<file path="src/rtl/demux_tdm_pkg.sv">
// Shared types and default sizes for the two-slot TDM demultiplexer.
// The state encoding is fixed because the debug tap exposes it directly.
package demux_tdm_pkg;

    typedef enum logic [1:0] {
        ST_IDLE = 2'd0,
        ST_EXP0 = 2'd1,
        ST_EXP1 = 2'd2
    } demux_state_e;

    localparam int unsigned DEMUX_W_DEF     = 1;
    localparam int unsigned DEMUX_CNT_W_DEF = 8;

endpackage

</file>
<file path="src/rtl/demux_slot_reg.sv">
// Held W-bit slot register with load enable, sync active-low clear,
// and a one-cycle strobe that marks the cycle the new value appears.
module demux_slot_reg
    import demux_tdm_pkg::*;
#(
    parameter int unsigned W = DEMUX_W_DEF
) (
    input  logic         clk,
    input  logic         clr_n_i,
    input  logic         load_i,
    input  logic [W-1:0] d_i,
    output logic [W-1:0] q_o,
    output logic         stb_o
);

    logic [W-1:0] data_q;
    logic         stb_q;

    always_ff @(posedge clk) begin
        if (!clr_n_i) begin
            data_q <= '0;
            stb_q  <= 1'b0;
        end else begin
            stb_q <= load_i;
            if (load_i) begin
                data_q <= d_i;
            end
        end
    end

    assign q_o   = data_q;
    assign stb_o = stb_q;

endmodule

</file>
<file path="src/rtl/demux_tdm_w2.sv">
// Two-slot TDM receive demux: splits a sync-flagged beat stream onto two held
// outputs. Optional debug tap (dbg_state, dbg_drop) under DEMUX_TDM_DEBUG_TAP_EN.
//
// state   | meaning
// --------+-------------------------------------------
// IDLE    | unlocked, waiting for a sync beat
// EXP0    | locked, next beat must be slot 0 (sync=1)
// EXP1    | slot 0 held, next beat should be slot 1
module demux_tdm_w2
    import demux_tdm_pkg::*;
#(
    parameter int unsigned W     = DEMUX_W_DEF,
    parameter int unsigned CNT_W = DEMUX_CNT_W_DEF
) (
    input  logic             clk,
    input  logic             rst_n,
    input  logic             in_valid,
    input  logic             in_sync,
    input  logic [W-1:0]     in_data,
    output logic [W-1:0]     out0,
    output logic [W-1:0]     out1,
    output logic             out0_valid,
    output logic             out1_valid,
    output logic             pair_valid,
    output logic             sync_err,
    output logic [CNT_W-1:0] frame_cnt
`ifdef DEMUX_TDM_DEBUG_TAP_EN
    ,
    output logic [1:0]       dbg_state,
    output logic             dbg_drop
`endif
);

    demux_state_e     state_q, state_d;
    logic [CNT_W-1:0] cnt_q, cnt_d;
    logic             err_q, err_d;
    logic             pair_q;
    logic             load0_d, load1_d;

    always_comb begin
        state_d = state_q;
        cnt_d   = cnt_q;
        err_d   = 1'b0;
        load0_d = 1'b0;
        load1_d = 1'b0;
        if (in_valid) begin
            case (state_q)
                ST_IDLE: begin
                    if (in_sync) begin
                        load0_d = 1'b1;
                        state_d = ST_EXP1;
                    end
                end
                ST_EXP0: begin
                    if (in_sync) begin
                        load0_d = 1'b1;
                        state_d = ST_EXP1;
                    end else begin
                        err_d   = 1'b1;
                        state_d = ST_IDLE;
                    end
                end
                ST_EXP1: begin
                    if (in_sync) begin
                        // premature resync: the beat restarts the frame as slot 0
                        err_d   = 1'b1;
                        load0_d = 1'b1;
                    end else begin
                        load1_d = 1'b1;
                        cnt_d   = cnt_q + CNT_W'(1);
                        state_d = ST_EXP0;
                    end
                end
                default: state_d = ST_IDLE;
            endcase
        end
    end

    always_ff @(posedge clk) begin
        if (!rst_n) begin
            state_q <= ST_IDLE;
            cnt_q   <= '0;
            err_q   <= 1'b0;
            pair_q  <= 1'b0;
        end else begin
            state_q <= state_d;
            cnt_q   <= cnt_d;
            err_q   <= err_d;
            pair_q  <= load1_d;
        end
    end

    demux_slot_reg #(.W(W)) u_slot0 (
        .clk     (clk),
        .clr_n_i (rst_n),
        .load_i  (load0_d),
        .d_i     (in_data),
        .q_o     (out0),
        .stb_o   (out0_valid)
    );

    demux_slot_reg #(.W(W)) u_slot1 (
        .clk     (clk),
        .clr_n_i (rst_n),
        .load_i  (load1_d),
        .d_i     (in_data),
        .q_o     (out1),
        .stb_o   (out1_valid)
    );

    assign pair_valid = pair_q;
    assign sync_err   = err_q;
    assign frame_cnt  = cnt_q;

`ifdef DEMUX_TDM_DEBUG_TAP_EN
    logic drop_q;

    // every non-sync beat outside EXP1 is discarded, silent or not
    always_ff @(posedge clk) begin
        if (!rst_n) begin
            drop_q <= 1'b0;
        end else begin
            drop_q <= in_valid && !in_sync && (state_q != ST_EXP1);
        end
    end

    assign dbg_state = state_q;
    assign dbg_drop  = drop_q;
`endif

endmodule

</file>
<file path="config.mk">
export PLATFORM = asap7
export DESIGN_NAME = demux_tdm_w2
export DESIGN_NICKNAME = d
export VERILOG_FILES = /design/src/rtl/demux_tdm_pkg.sv /design/src/rtl/demux_slot_reg.sv /design/src/rtl/demux_tdm_w2.sv
export SDC_FILE = /design/constraint.sdc
export NUM_CORES = 1
export LEC_CHECK = 0
export ABC_CLOCK_PERIOD_IN_PS = 380
export BUFFER_PORTS_ARGS = -buffer_cell BUFx4_ASAP7_75t_R
export CORE_ASPECT_RATIO = 1.1
export CORE_UTILIZATION = 40
export CORNER = BC
export CTS_CLUSTER_SIZE = 28
export DETAILED_ROUTE_END_ITERATION = 6
export PLACE_DENSITY_LB_ADDON = 0.3
export SETUP_SLACK_MARGIN = 30.0
export SYNTH_ARGS = -nofsm -noshare
export SYNTH_HDL_FRONTEND = slang
export SYNTH_SLANG_ARGS = --single-unit
</file>
<file path="constraint.sdc">
# times in ps, capacitances in fF
create_clock -name clk -period 380 [get_ports clk]
set_input_delay 19 -clock clk [delete_from_list [all_inputs] [get_ports clk]]
set_output_delay 19 -clock clk [all_outputs]
set_load 0.5 [all_outputs]
</file>
==> impl_results.md, run 1 <==
- Yosys cell types: 19
- Setup Skew: 2.18 ps
- Top_reg_cell synth: DFFHQNx1
- Asr flop ratio synth: 0
- Core area: 22.0 sq um
- Final Critical Period: 167 ps
- DR WL M3: 61 microns
- Die height: 7.07 microns
- Dpl hpwl: 109 microns
- DRC: 0
- Crit Path Category: register to register
- Final core utilization: 0.568
- DIE WIDTH: 6.61 microns
- Post-DR wirelength/cell: 1.06 microns
- I/O pin count: 19
- Worst path slowest cell: DFFHQNx1
- Post-CTS Setup Repair Bufs: 0
- Worst reg2reg path startpoint: frame_cnt[0]
- CP cell instances: OR4x1, OR5x1, OAI21x1, AND3x2
- Fill cell count: 120
- Detailed Route WL: 136 microns
- Comb pwr share: 0.071
- Placed cells: 124
- Worst Hold End: frame_cnt[5]
- H-tree depth: 1
- Hold path cells: 2
- TritonRoute pass-1 iters: 3
- Final instance area: 12.5 sq um
- Largest net degree at the start of global routing: 16
- Number of cells on the worst reg-to-reg path: 4
- DRT antenna net count: 0
- Top delay family on crit path: simple AND/OR/NAND/NOR gates
- Antenna Cells: 0
- Post-Route Setup TNS: 0 ps
- Worst Path Required: 405 ps
- Final Cycle Share: 0.441
- FMAX: 5970 MHz
- WL M2: 54 microns
- Num CTS Buffers: 3
- Clock Power Share: 0.408
- Status: finished, final reports clean
- Max Cap Violations: 0
- Fin. max-slew vios: 0
- CTS sink count: 15
- Flop pwr share: 0.521
- Crit. End Element: register
- Post-synthesis sequential area ratio: 0.469
- Final Net Count: 98
- Switching Fraction: 0.206
- Worst-margin pin slew: 40.0 ps
- I/O Buffers: 18
- Dpl cell area: 12.1 sq um
- Buf+Inv Stages, Crit Path: 0
- NetSw: 0.0243 mW
- Min-Delay Path Class: input port to register
- Max transition margin: 0.875
- Worst vdd ir: 2.59 mV
- Post-Synthesis Cells: 72
- CTS max path bufs: 2
- Setup crit start kind: register
- RSZ-0062 raised after global routing: false
- Max incr delay on CP: 49 ps
- Syn nets: 77
- 1st-iter DRT viols: 7
- Mapped Area: 9.33 sq um
- RR Endpoint: frame_cnt[7]
- Root Buffer: BUFx2
- Vias per cell: 4.80
- Synth warn: 1
- Crit Path Max Fanout: 5
- Placer Congestion: 0.466
- Arrival time worst endpoint: 192 ps
- First-pass GRT wire length: 230 microns
- Die area: 46.7 sq um
- Clk slew on worst S/H paths: 20 ps
- Remaining global-route overflow: 0
- Final setup fails: 0
- Final hold vios: 0
- Post-CTS sizing: 0
- PnR Total Power: 0.118 mW
- P_leak: 7.85 nW
- Total Routing Usage GR: 0.0398
- Synth Area per Inst: 0.130 sq um
- FF-to-FF setup slack: 213 ps
- Internal: 0.0933 mW
- M4 routed WL: 11 microns
- CTS tree: done
- Min-delay src: rst_n
- Worst skew pair latency: 32 ps
- CTS hold repair buffers: 0
- Seq cells post-synth: 15
- Row count: 18
- Power per cell area: 9390 mW/mm^2
- Initial core utilization: 0.423
- Vias in the first global route: 568
- Final Non-Filler Cells: 128
- Layout Area Growth over Synthesis: 34.2%
- Vias: 614
- Share of layout cells above drive strength 1: 0.424
==> cell usage in the layout (no fill, tap or decap) <==
cell / n
OR3x4: 1
DFFHQNx1: 15
AND3x1: 5
XNOR2x2: 2
NOR3x1: 1
AND3x2: 1
OR3x1: 2
OR4x1: 2
OR5x1: 1
INVx1: 15
BUFx2: 3
OAI21x1: 3
XNOR2x1: 1
OA21x2: 2
BUFx12: 1
BUFx4: 18
OA211x2: 4
OR2x2: 2
NAND2x1: 5
AND2x2: 5
NOR2x1: 3
==> worst reg2reg max path, delay by kind of cell, from the launching register on <==
| kind | cells | stage delay [ps] |
|---|---|---|
| AND/OR/NAND/NOR | 3 | 98 |
| flip-flops | 1 | 49 |
| AO/OA/AOI/OAI | 1 | 13 |
==> cells in the mapped netlist (all sizes together), types with 2 or more instances <==
cell | n | share of area
OR2 | 2 | 0.019
OA211 | 4 | 0.050
AND2 | 5 | 0.047
OR3 | 3 | 0.033
OA21 | 2 | 0.022
NAND2 | 5 | 0.047
BUF | 2 | 0.016
AND3 | 6 | 0.058
OAI21 | 3 | 0.038
XNOR2 | 3 | 0.053
INV | 15 | 0.070
DFFHQN | 15 | 0.47
OR4 | 2 | 0.022
NOR2 | 3 | 0.028
==> final cells by class <==
class / instances / area [sq um] / area share
flip-flops and latches: 15 / 4.37 / 0.349
well taps: 36 / 1.05 / 0.0838
repair buffers: 18 / 1.84 / 0.147
multi-input cells: 40 / 4.16 / 0.332
inverters: 15 / 0.656 / 0.0524
clock buffers: 4 / 0.452 / 0.0361
==> registers in the layout (all words and copies together), names as in the netlist <==
register and flops:
u_slot0.q_o 1, state_q 2, u_slot0.stb_o 1, u_slot1.stb_o 1
sync_err 1, u_slot1.q_o 1, frame_cnt 8
==> worst max-delay path by stage <==
| stage | slack (ps) | cells after the start | from | to |
|---|---|---|---|---|
| 6_report | 213 | 4 | frame_cnt[0] | frame_cnt[7] |
| 5_1_grt | 208 | 4 | frame_cnt[0] | frame_cnt[7] |
| 4_1_cts | 212 | 4 | frame_cnt[0] | frame_cnt[7] |
| 3_5_place_dp | 210 | 4 | frame_cnt[0] | frame_cnt[7] |
| 3_3_place_gp | 213 | 4 | frame_cnt[0] | frame_cnt[7] |
| 2_1_floorplan | 216 | 4 | frame_cnt[0] | frame_cnt[7] |
==> kinds of logic after synthesis <==
kind of cell	share of synthesized area
compound gates	0.109
buf+inv	0.0859
simple gates	0.283
flops	0.469
xor+xnor	0.0531
==> routing by layer <==
layer	up-vias	share of wire	global-route usage
M6	0	0	0
M5	0	0.074	0.0219
M4	15	0.081	0.0239
M2	304	0.40	0.0803
M1	267	-	-
M3	28	0.45	0.0715
M7	-	0	0
==> metrics by stage <==
stage          setup slack [ps]  hold slack (ps)
2_1_floorplan               216             18.5
3_3_place_gp                213             45.7
3_5_place_dp                210             45.7
4_1_cts                     212             8.71
5_1_grt                     208             8.82
6_report                    213             9.47
==> power groups by stage <==
stage                     registers, mW  logic [mW]  clock network [mW]
after floorplan                  0.0636     0.00461                   0
after global placement           0.0636     0.00842                   0
after detailed placement         0.0636     0.00843                   0
after CTS                        0.0613     0.00846              0.0485
after global routing             0.0613     0.00886              0.0502
final                            0.0613     0.00836              0.0480
(Power assumes the default switching activity.)
==> run 2: changes to the inputs <==
--- a/config.mk
+++ b/config.mk
@@ -5,7 +5,7 @@
 export SDC_FILE = /design/constraint.sdc
 export NUM_CORES = 1
 export LEC_CHECK = 0
-export ABC_CLOCK_PERIOD_IN_PS = 380
+export ABC_CLOCK_PERIOD_IN_PS = 140
 export BUFFER_PORTS_ARGS = -buffer_cell BUFx4_ASAP7_75t_R
 export CORE_ASPECT_RATIO = 1.1
 export CORE_UTILIZATION = 40
==> constraint.sdc (replaced) <==
# times in ps, capacitances in fF
create_clock -name clk -period 140 [get_ports clk]
set_input_delay 7 -clock clk [delete_from_list [all_inputs] [get_ports clk]]
set_output_delay 7 -clock clk [all_outputs]
set_load 0.5 [all_outputs]
==> impl_results.md, run 2 (synthesis gave the netlist of run 1 again) <==
- Status: finished with violations
- Failing checks: negative setup slack
- P_leak: 11.8 nW (+51%)
- FMAX: 6750 MHz (+13%)
- First-pass GRT wire length: 289 microns (+26%)
- Worst Path Required: 164 ps (-241 ps)
- Layout Area Growth over Synthesis: 60.2%
- Leading cell type in the layout, fill and taps excluded: BUFx3
- Worst skew pair latency: 31 ps (about the same)
- Dpl cell area: 13.0 sq um (+7.9%)
- Num CTS Buffers: 3 (unchanged)
- Hold path cells: 3 (+1)
- Top delay family on crit path: simple AND/OR/NAND/NOR gates
- Number of cells on the worst reg-to-reg path: 4 (unchanged)
- Max Cap Violations: 0 (unchanged)
- Placer Congestion: 0.497 (+6.7%)
- WL M2: 60 microns (+11%)
- Setup crit start kind: register
- Crit Path Max Fanout: 4 (-1)
- DRC: 0 (unchanged)
- CP cell instances: OR2x2, OR5x1, OAI21x1, AND3x2
- Power per cell area: 19100 mW/mm^2 (+100%)
- Final setup margin: -8.08 ps (-221 ps)
- PnR Total Power: 0.285 mW (+140%)
- Setup Skew: 1.97 ps (-0.214 ps)
- TritonRoute pass-1 iters: 2 (-1)
- Initial core utilization: 0.423 (unchanged)
- Fin. max-slew vios: 0 (unchanged)
- Worst path slowest cell: OR5x1
- Final hold vios: 0 (unchanged)
- RSZ-0062 raised after global routing: true
- Root Buffer: BUFx2
- DRT antenna net count: 0 (unchanged)
- Max transition margin: 0.902 (+0.0275)
- Cell depth of the worst setup path: 4 (unchanged)
- 1st-iter DRT viols: 4 (-3)
- I/O Buffers: 18 (unchanged)
- CTS max path bufs: 2 (unchanged)
- Die area: 46.7 sq um (unchanged)
- H-tree depth: 1 (unchanged)
- DIE WIDTH: 6.61 microns (unchanged)
- Largest register FFs: 8 (unchanged)
- CTS sink count: 15 (unchanged)
- Remaining global-route overflow: 0 (unchanged)
- Die height: 7.07 microns (unchanged)
- Total Routing Usage GR: 0.0479 (+0.00811)
- Flop pwr share: 0.581 (+0.060)
- DR WL M3: 84 microns (+38%)
- NetSw: 0.0647 mW (+170%)
- Final Net Count: 122 (+24%)
- Buf+Inv Stages, Crit Path: 0 (unchanged)
- Vias in the first global route: 738 (+30%)
- Vias: 731 (+19%)
- Min-Delay Path Class: input port to register
- I/O pin count: 19 (unchanged)
- Arrival time worst endpoint: 172 ps (-20 ps)
- Most frequent cells in the layout: BUFx3, DFFHQNx1, BUFx4, INVx1
- Vias per cell: 4.81 (+0.26%)
- Final setup fails: 3 (+3)
- Crit Path Category: register to register
- Switching Fraction: 0.227 (+0.0205)
- Detailed Route WL: 170 microns (+25%)
- Clk slew on worst S/H paths: 19 ps (about the same)
- Final Cycle Share: 1.06 (+0.617)
- Max incr delay on CP: 45 ps (-4 ps)
- Post-DR wirelength/cell: 1.12 microns (+5.3%)
- Comb pwr share: 0.111 (+0.040)
- Final instance area: 14.9 sq um (+19%)
- M4 routed WL: 14 microns (+27%)
- Antenna Cells: 0 (unchanged)
- Internal: 0.221 mW (+140%)
- Largest net degree at the start of global routing: 11 (-5)
- Worst-margin pin slew: 31.2 ps (-8.81 ps)
- Dpl hpwl: 122 microns (+12%)
- Core area: 22.0 sq um (unchanged)
- Final Critical Period: 148 ps (-19.4 ps)
- CTS tree: done
- Crit. End Element: register
- Worst vdd ir: 9.19 mV (+250%)
- Clock Power Share: 0.308 (-0.100)
- Share of layout cells above drive strength 1: 0.612 (+0.188)
- Row count: 18 (unchanged)
run 2: power by group through the flow:
stage | Sequential, mW | Combinational, mW | Clock (mW)
after floorplan | 0.173 | 0.0129 | 0
after global placement | 0.172 | 0.0272 | 0
after detailed placement | 0.172 | 0.0274 | 0
after CTS | 0.166 | 0.0311 | 0.0885
after global routing | 0.166 | 0.0331 | 0.0948
final | 0.166 | 0.0317 | 0.0880
run 2: final cells by class:
| cell class | count | area (sq um) |
|---|---|---|
| fill | 128 | 7.10 |
| sequential | 15 | 4.39 |
| timing repair buffer | 42 | 4.24 |
| multi-input combinational | 40 | 4.21 |
| tap | 36 | 1.05 |
| inverter | 15 | 0.758 |
| clock buffer | 4 | 0.292 |
run 2: metal layers:
metal  vias to the layer above  track usage  part of all wire
M1                         315            -                 -
M2                         370       0.0874              0.35
M3                          32       0.0973              0.49
M4                          14       0.0248             0.082
M5                           0       0.0256             0.065
M6                           0            0                 0
M7                           -            0                 0
run 2: worst register-to-register path: cells and delay by family, from the launching register on:
kind,cells,stage delay [ps]
and+or+nand+nor,3,88
DFF,1,40
AOI/OAI and AO/OA,1,13
run 2: stage by stage:
step                hold WS [ps]  setup slack (ps)  TNS (ps)  cells  utilization
global route                2.96             -11.5     -32.6    152        0.678
floorplan                   6.46             -17.1     -69.3     72            -
finish                      3.05             -8.08     -17.0    152        0.678
global placement            33.6             -15.9     -64.5    134        0.591
CTS                         2.68             -8.41     -19.2    150        0.662
detailed placement          33.7             -18.9     -80.3    134        0.591
run 2: path summary, 6_finish.rpt:
path                     from      endpoint  slack, ps
setup / recovery   state_q[1]  frame_cnt[7]         -8
hold / removal       in_valid    state_q[1]          3
setup reg to reg   state_q[1]  frame_cnt[7]         -8
hold reg to reg   u_slot0.q_o   u_slot0.q_o         52
run 2: repair_timing:
| item | 4_1_cts | 5_1_grt |
|---|---|---|
| resized for setup | 14 | 7 |
| hold buffers | 3 | 0 |
| pin swaps | 8 | 0 |
| endpoints found under the hold margin | 7 | 0 |
| setup endpoints to repair | 22 | 21 |
| setup buffers | 9 | 2 |
==> run 3: changes to the inputs <==
--- a/config.mk
+++ b/config.mk
@@ -7,7 +7,7 @@
 export LEC_CHECK = 0
 export ABC_CLOCK_PERIOD_IN_PS = 140
 export BUFFER_PORTS_ARGS = -buffer_cell BUFx4_ASAP7_75t_R
-export CORE_ASPECT_RATIO = 1.1
+export CORE_ASPECT_RATIO = 1.4
 export CORE_UTILIZATION = 40
 export CORNER = BC
 export CTS_CLUSTER_SIZE = 28
==> impl_results.md, run 3 (synthesis gave the netlist of run 1 again) <==
- Buf+Inv Stages, Crit Path: 0 (unchanged)
- Setup Skew: 1.19 ps (-0.777 ps)
- Root Buffer: BUFx2
- CTS tree: done
- Max Cap Violations: 0 (unchanged)
- Clock Power Share: 0.308 (about the same)
- Power per cell area: 18400 mW/mm^2 (-3.7%)
- Vias per cell: 4.87 (+1.2%)
- I/O pin count: 19 (unchanged)
- Crit Path Category: register to register
- Internal: 0.224 mW (+1.4%)
- I/O Buffers: 18 (unchanged)
- P_leak: 13.1 nW (+11%)
- Top delay family on crit path: simple AND/OR/NAND/NOR gates
- FMAX: 6710 MHz (-0.71%)
- DRT antenna net count: 0 (unchanged)
- H-tree depth: 1 (unchanged)
- Max transition margin: 0.901 (-0.000977)
- Clk slew on worst S/H paths: 20 ps (about the same)
- CP cell instances: OR4x1, OR5x1, OAI21x1, AND3x2
- First-pass GRT wire length: 304 microns (+5.2%)
- Setup crit start kind: register
- Flop pwr share: 0.565 (-0.016)
- Worst Hold Margin: 3.83 ps (+0.780 ps)
- CTS max path bufs: 2 (unchanged)
- Final hold vios: 0 (unchanged)
- Worst path slowest cell: DFFHQNx1
- Layout Area Growth over Synthesis: 70.6%
- Core area: 21.9 sq um (-0.79%)
- Placer Congestion: 0.483 (-2.9%)
- Largest register FFs: 8 (unchanged)
- Comb pwr share: 0.126 (+0.015)
- Fin. max-slew vios: 0 (unchanged)
- Initial core utilization: 0.427 (+0.00339)
- Row count: 20 (+2)
- DRC: 0 (unchanged)
- Die area: 46.9 sq um (+0.54%)
- DIE WIDTH: 6.08 microns (-7.9%)
- Crit. End Element: register
- Leading cell type in the layout, fill and taps excluded: BUFx3
- Worst reg2reg path startpoint: frame_cnt[3]
- Status: finished with violations
- Total Routing Usage GR: 0.0521 (+0.00417)
- RSZ-0062 raised after global routing: true
- Worst skew pair latency: 31 ps (about the same)
- Max incr delay on CP: 41 ps (-4 ps)
- Die height: 7.72 microns (+9.2%)
- Placed cells: 139 (+3.7%)
- Final Cycle Share: 1.07 (+0.00753)
- Num CTS Buffers: 3 (unchanged)
- Antenna Cells: 0 (unchanged)
- Worst slack, placed: -11.7 ps (+7.19 ps)
- Share of layout cells above drive strength 1: 0.658 (+0.0463)
- 1st-iter DRT viols: 4 (unchanged)
- Final Non-Filler Cells: 160 (+5.3%)
- Final Net Count: 126 (+3.3%)
- Arrival time worst endpoint: 176 ps (+4 ps)
- Final setup margin: -9.13 ps (-1.05 ps)
- Detailed Route WL: 177 microns (+4.1%)
- CTS sink count: 15 (unchanged)
- Dpl hpwl: 118 microns (-3.8%)
- Worst Path Required: 167 ps (+3 ps)
- Failing checks: negative setup slack
- Final setup fails: 3 (unchanged)
- Post-DR wirelength/cell: 1.11 microns (-1.1%)
- Largest net degree at the start of global routing: 11 (unchanged)
- Final Critical Period: 149 ps (+1.05 ps)
- CP Launch Point: frame_cnt[3]
- Remaining global-route overflow: 0 (unchanged)
- TritonRoute pass-1 iters: 2 (unchanged)
- Crit Path Max Fanout: 4 (unchanged)
- Vias in the first global route: 786 (+6.5%)
- Final core utilization: 0.728 (+0.0501)
- Min-delay src: in_valid
- Worst vdd ir: 6.77 mV (-26%)
- Most frequent cells in the layout: BUFx3, DFFHQNx1, BUFx4, BUFx6f, INVx1
- Switching Fraction: 0.236 (+0.00902)
- Worst-margin pin slew: 31.5 ps (+0.313 ps)
- Min-Delay Path Class: input port to register
- Vias: 779 (+6.6%)
- NetSw: 0.0690 mW (+6.7%)
## run 3: changes by cell type in the layout (fill, tap and decap cells not counted), sizes merged
cell and change:
BUF +4
## run 3: power by group through the flow
stage | Combinational, mW | Sequential, mW | Clock [mW]
finish | 0.0369 | 0.166 | 0.0903
global route | 0.0384 | 0.166 | 0.0951
CTS | 0.0336 | 0.166 | 0.0912
detailed placement | 0.0286 | 0.172 | 0
global placement | 0.0284 | 0.172 | 0
floorplan | 0.0129 | 0.173 | 0
## run 3: layout make-up
| class | instances | area (sq um) |
|---|---|---|
| tap | 40 | 1.17 |
| inverter | 15 | 0.787 |
| clock buffer | 4 | 0.292 |
| timing repair buffer | 46 | 4.81 |
| multi-input combinational | 40 | 4.48 |
| sequential | 15 | 4.39 |
| fill | 108 | 5.95 |
## run 3: worst paths after layout
check,end,slack (ps),cells after the start
worst min-delay path,state_q[1],4,3
worst max-delay path,frame_cnt[7],-9,4
worst min register to register,u_slot0.q_o,52,2
worst max register to register,frame_cnt[7],-9,4
## run 3: repair_timing
item                                   4_1_cts  5_1_grt
hold buffers                                 3        0
pin swaps                                    8        9
setup buffers                               12        2
setup endpoints to repair                   20       21
endpoints found under the hold margin        7        0
resized for setup                           25        8
## run 3: tightest hold or removal path, cell delays in order
cell and delay (ps):
BUFx4 18, NOR2x1 7, OA21x2 16
## run 3: through the flow
stage | area, sq um | power, mW | setup TNS [ps]
6_report | 15.9 | 0.293 | -20.2
4_1_cts | 15.4 | 0.290 | -17.8
2_1_floorplan | 9.40 | 0.186 | -69.3
3_5_place_dp | 13.2 | 0.201 | -36.1
5_1_grt | 15.9 | 0.299 | -35.7
3_3_place_gp | 13.2 | 0.200 | -29.7
## run 3: routing by layer
layer  up-vias  track usage  wire [microns]
M1         322            -               -
M2         400       0.0926              58
M3          42        0.111              91
M4          15       0.0262              16
M5           0       0.0246              11
M6           0            0               0
M7           -            0               0
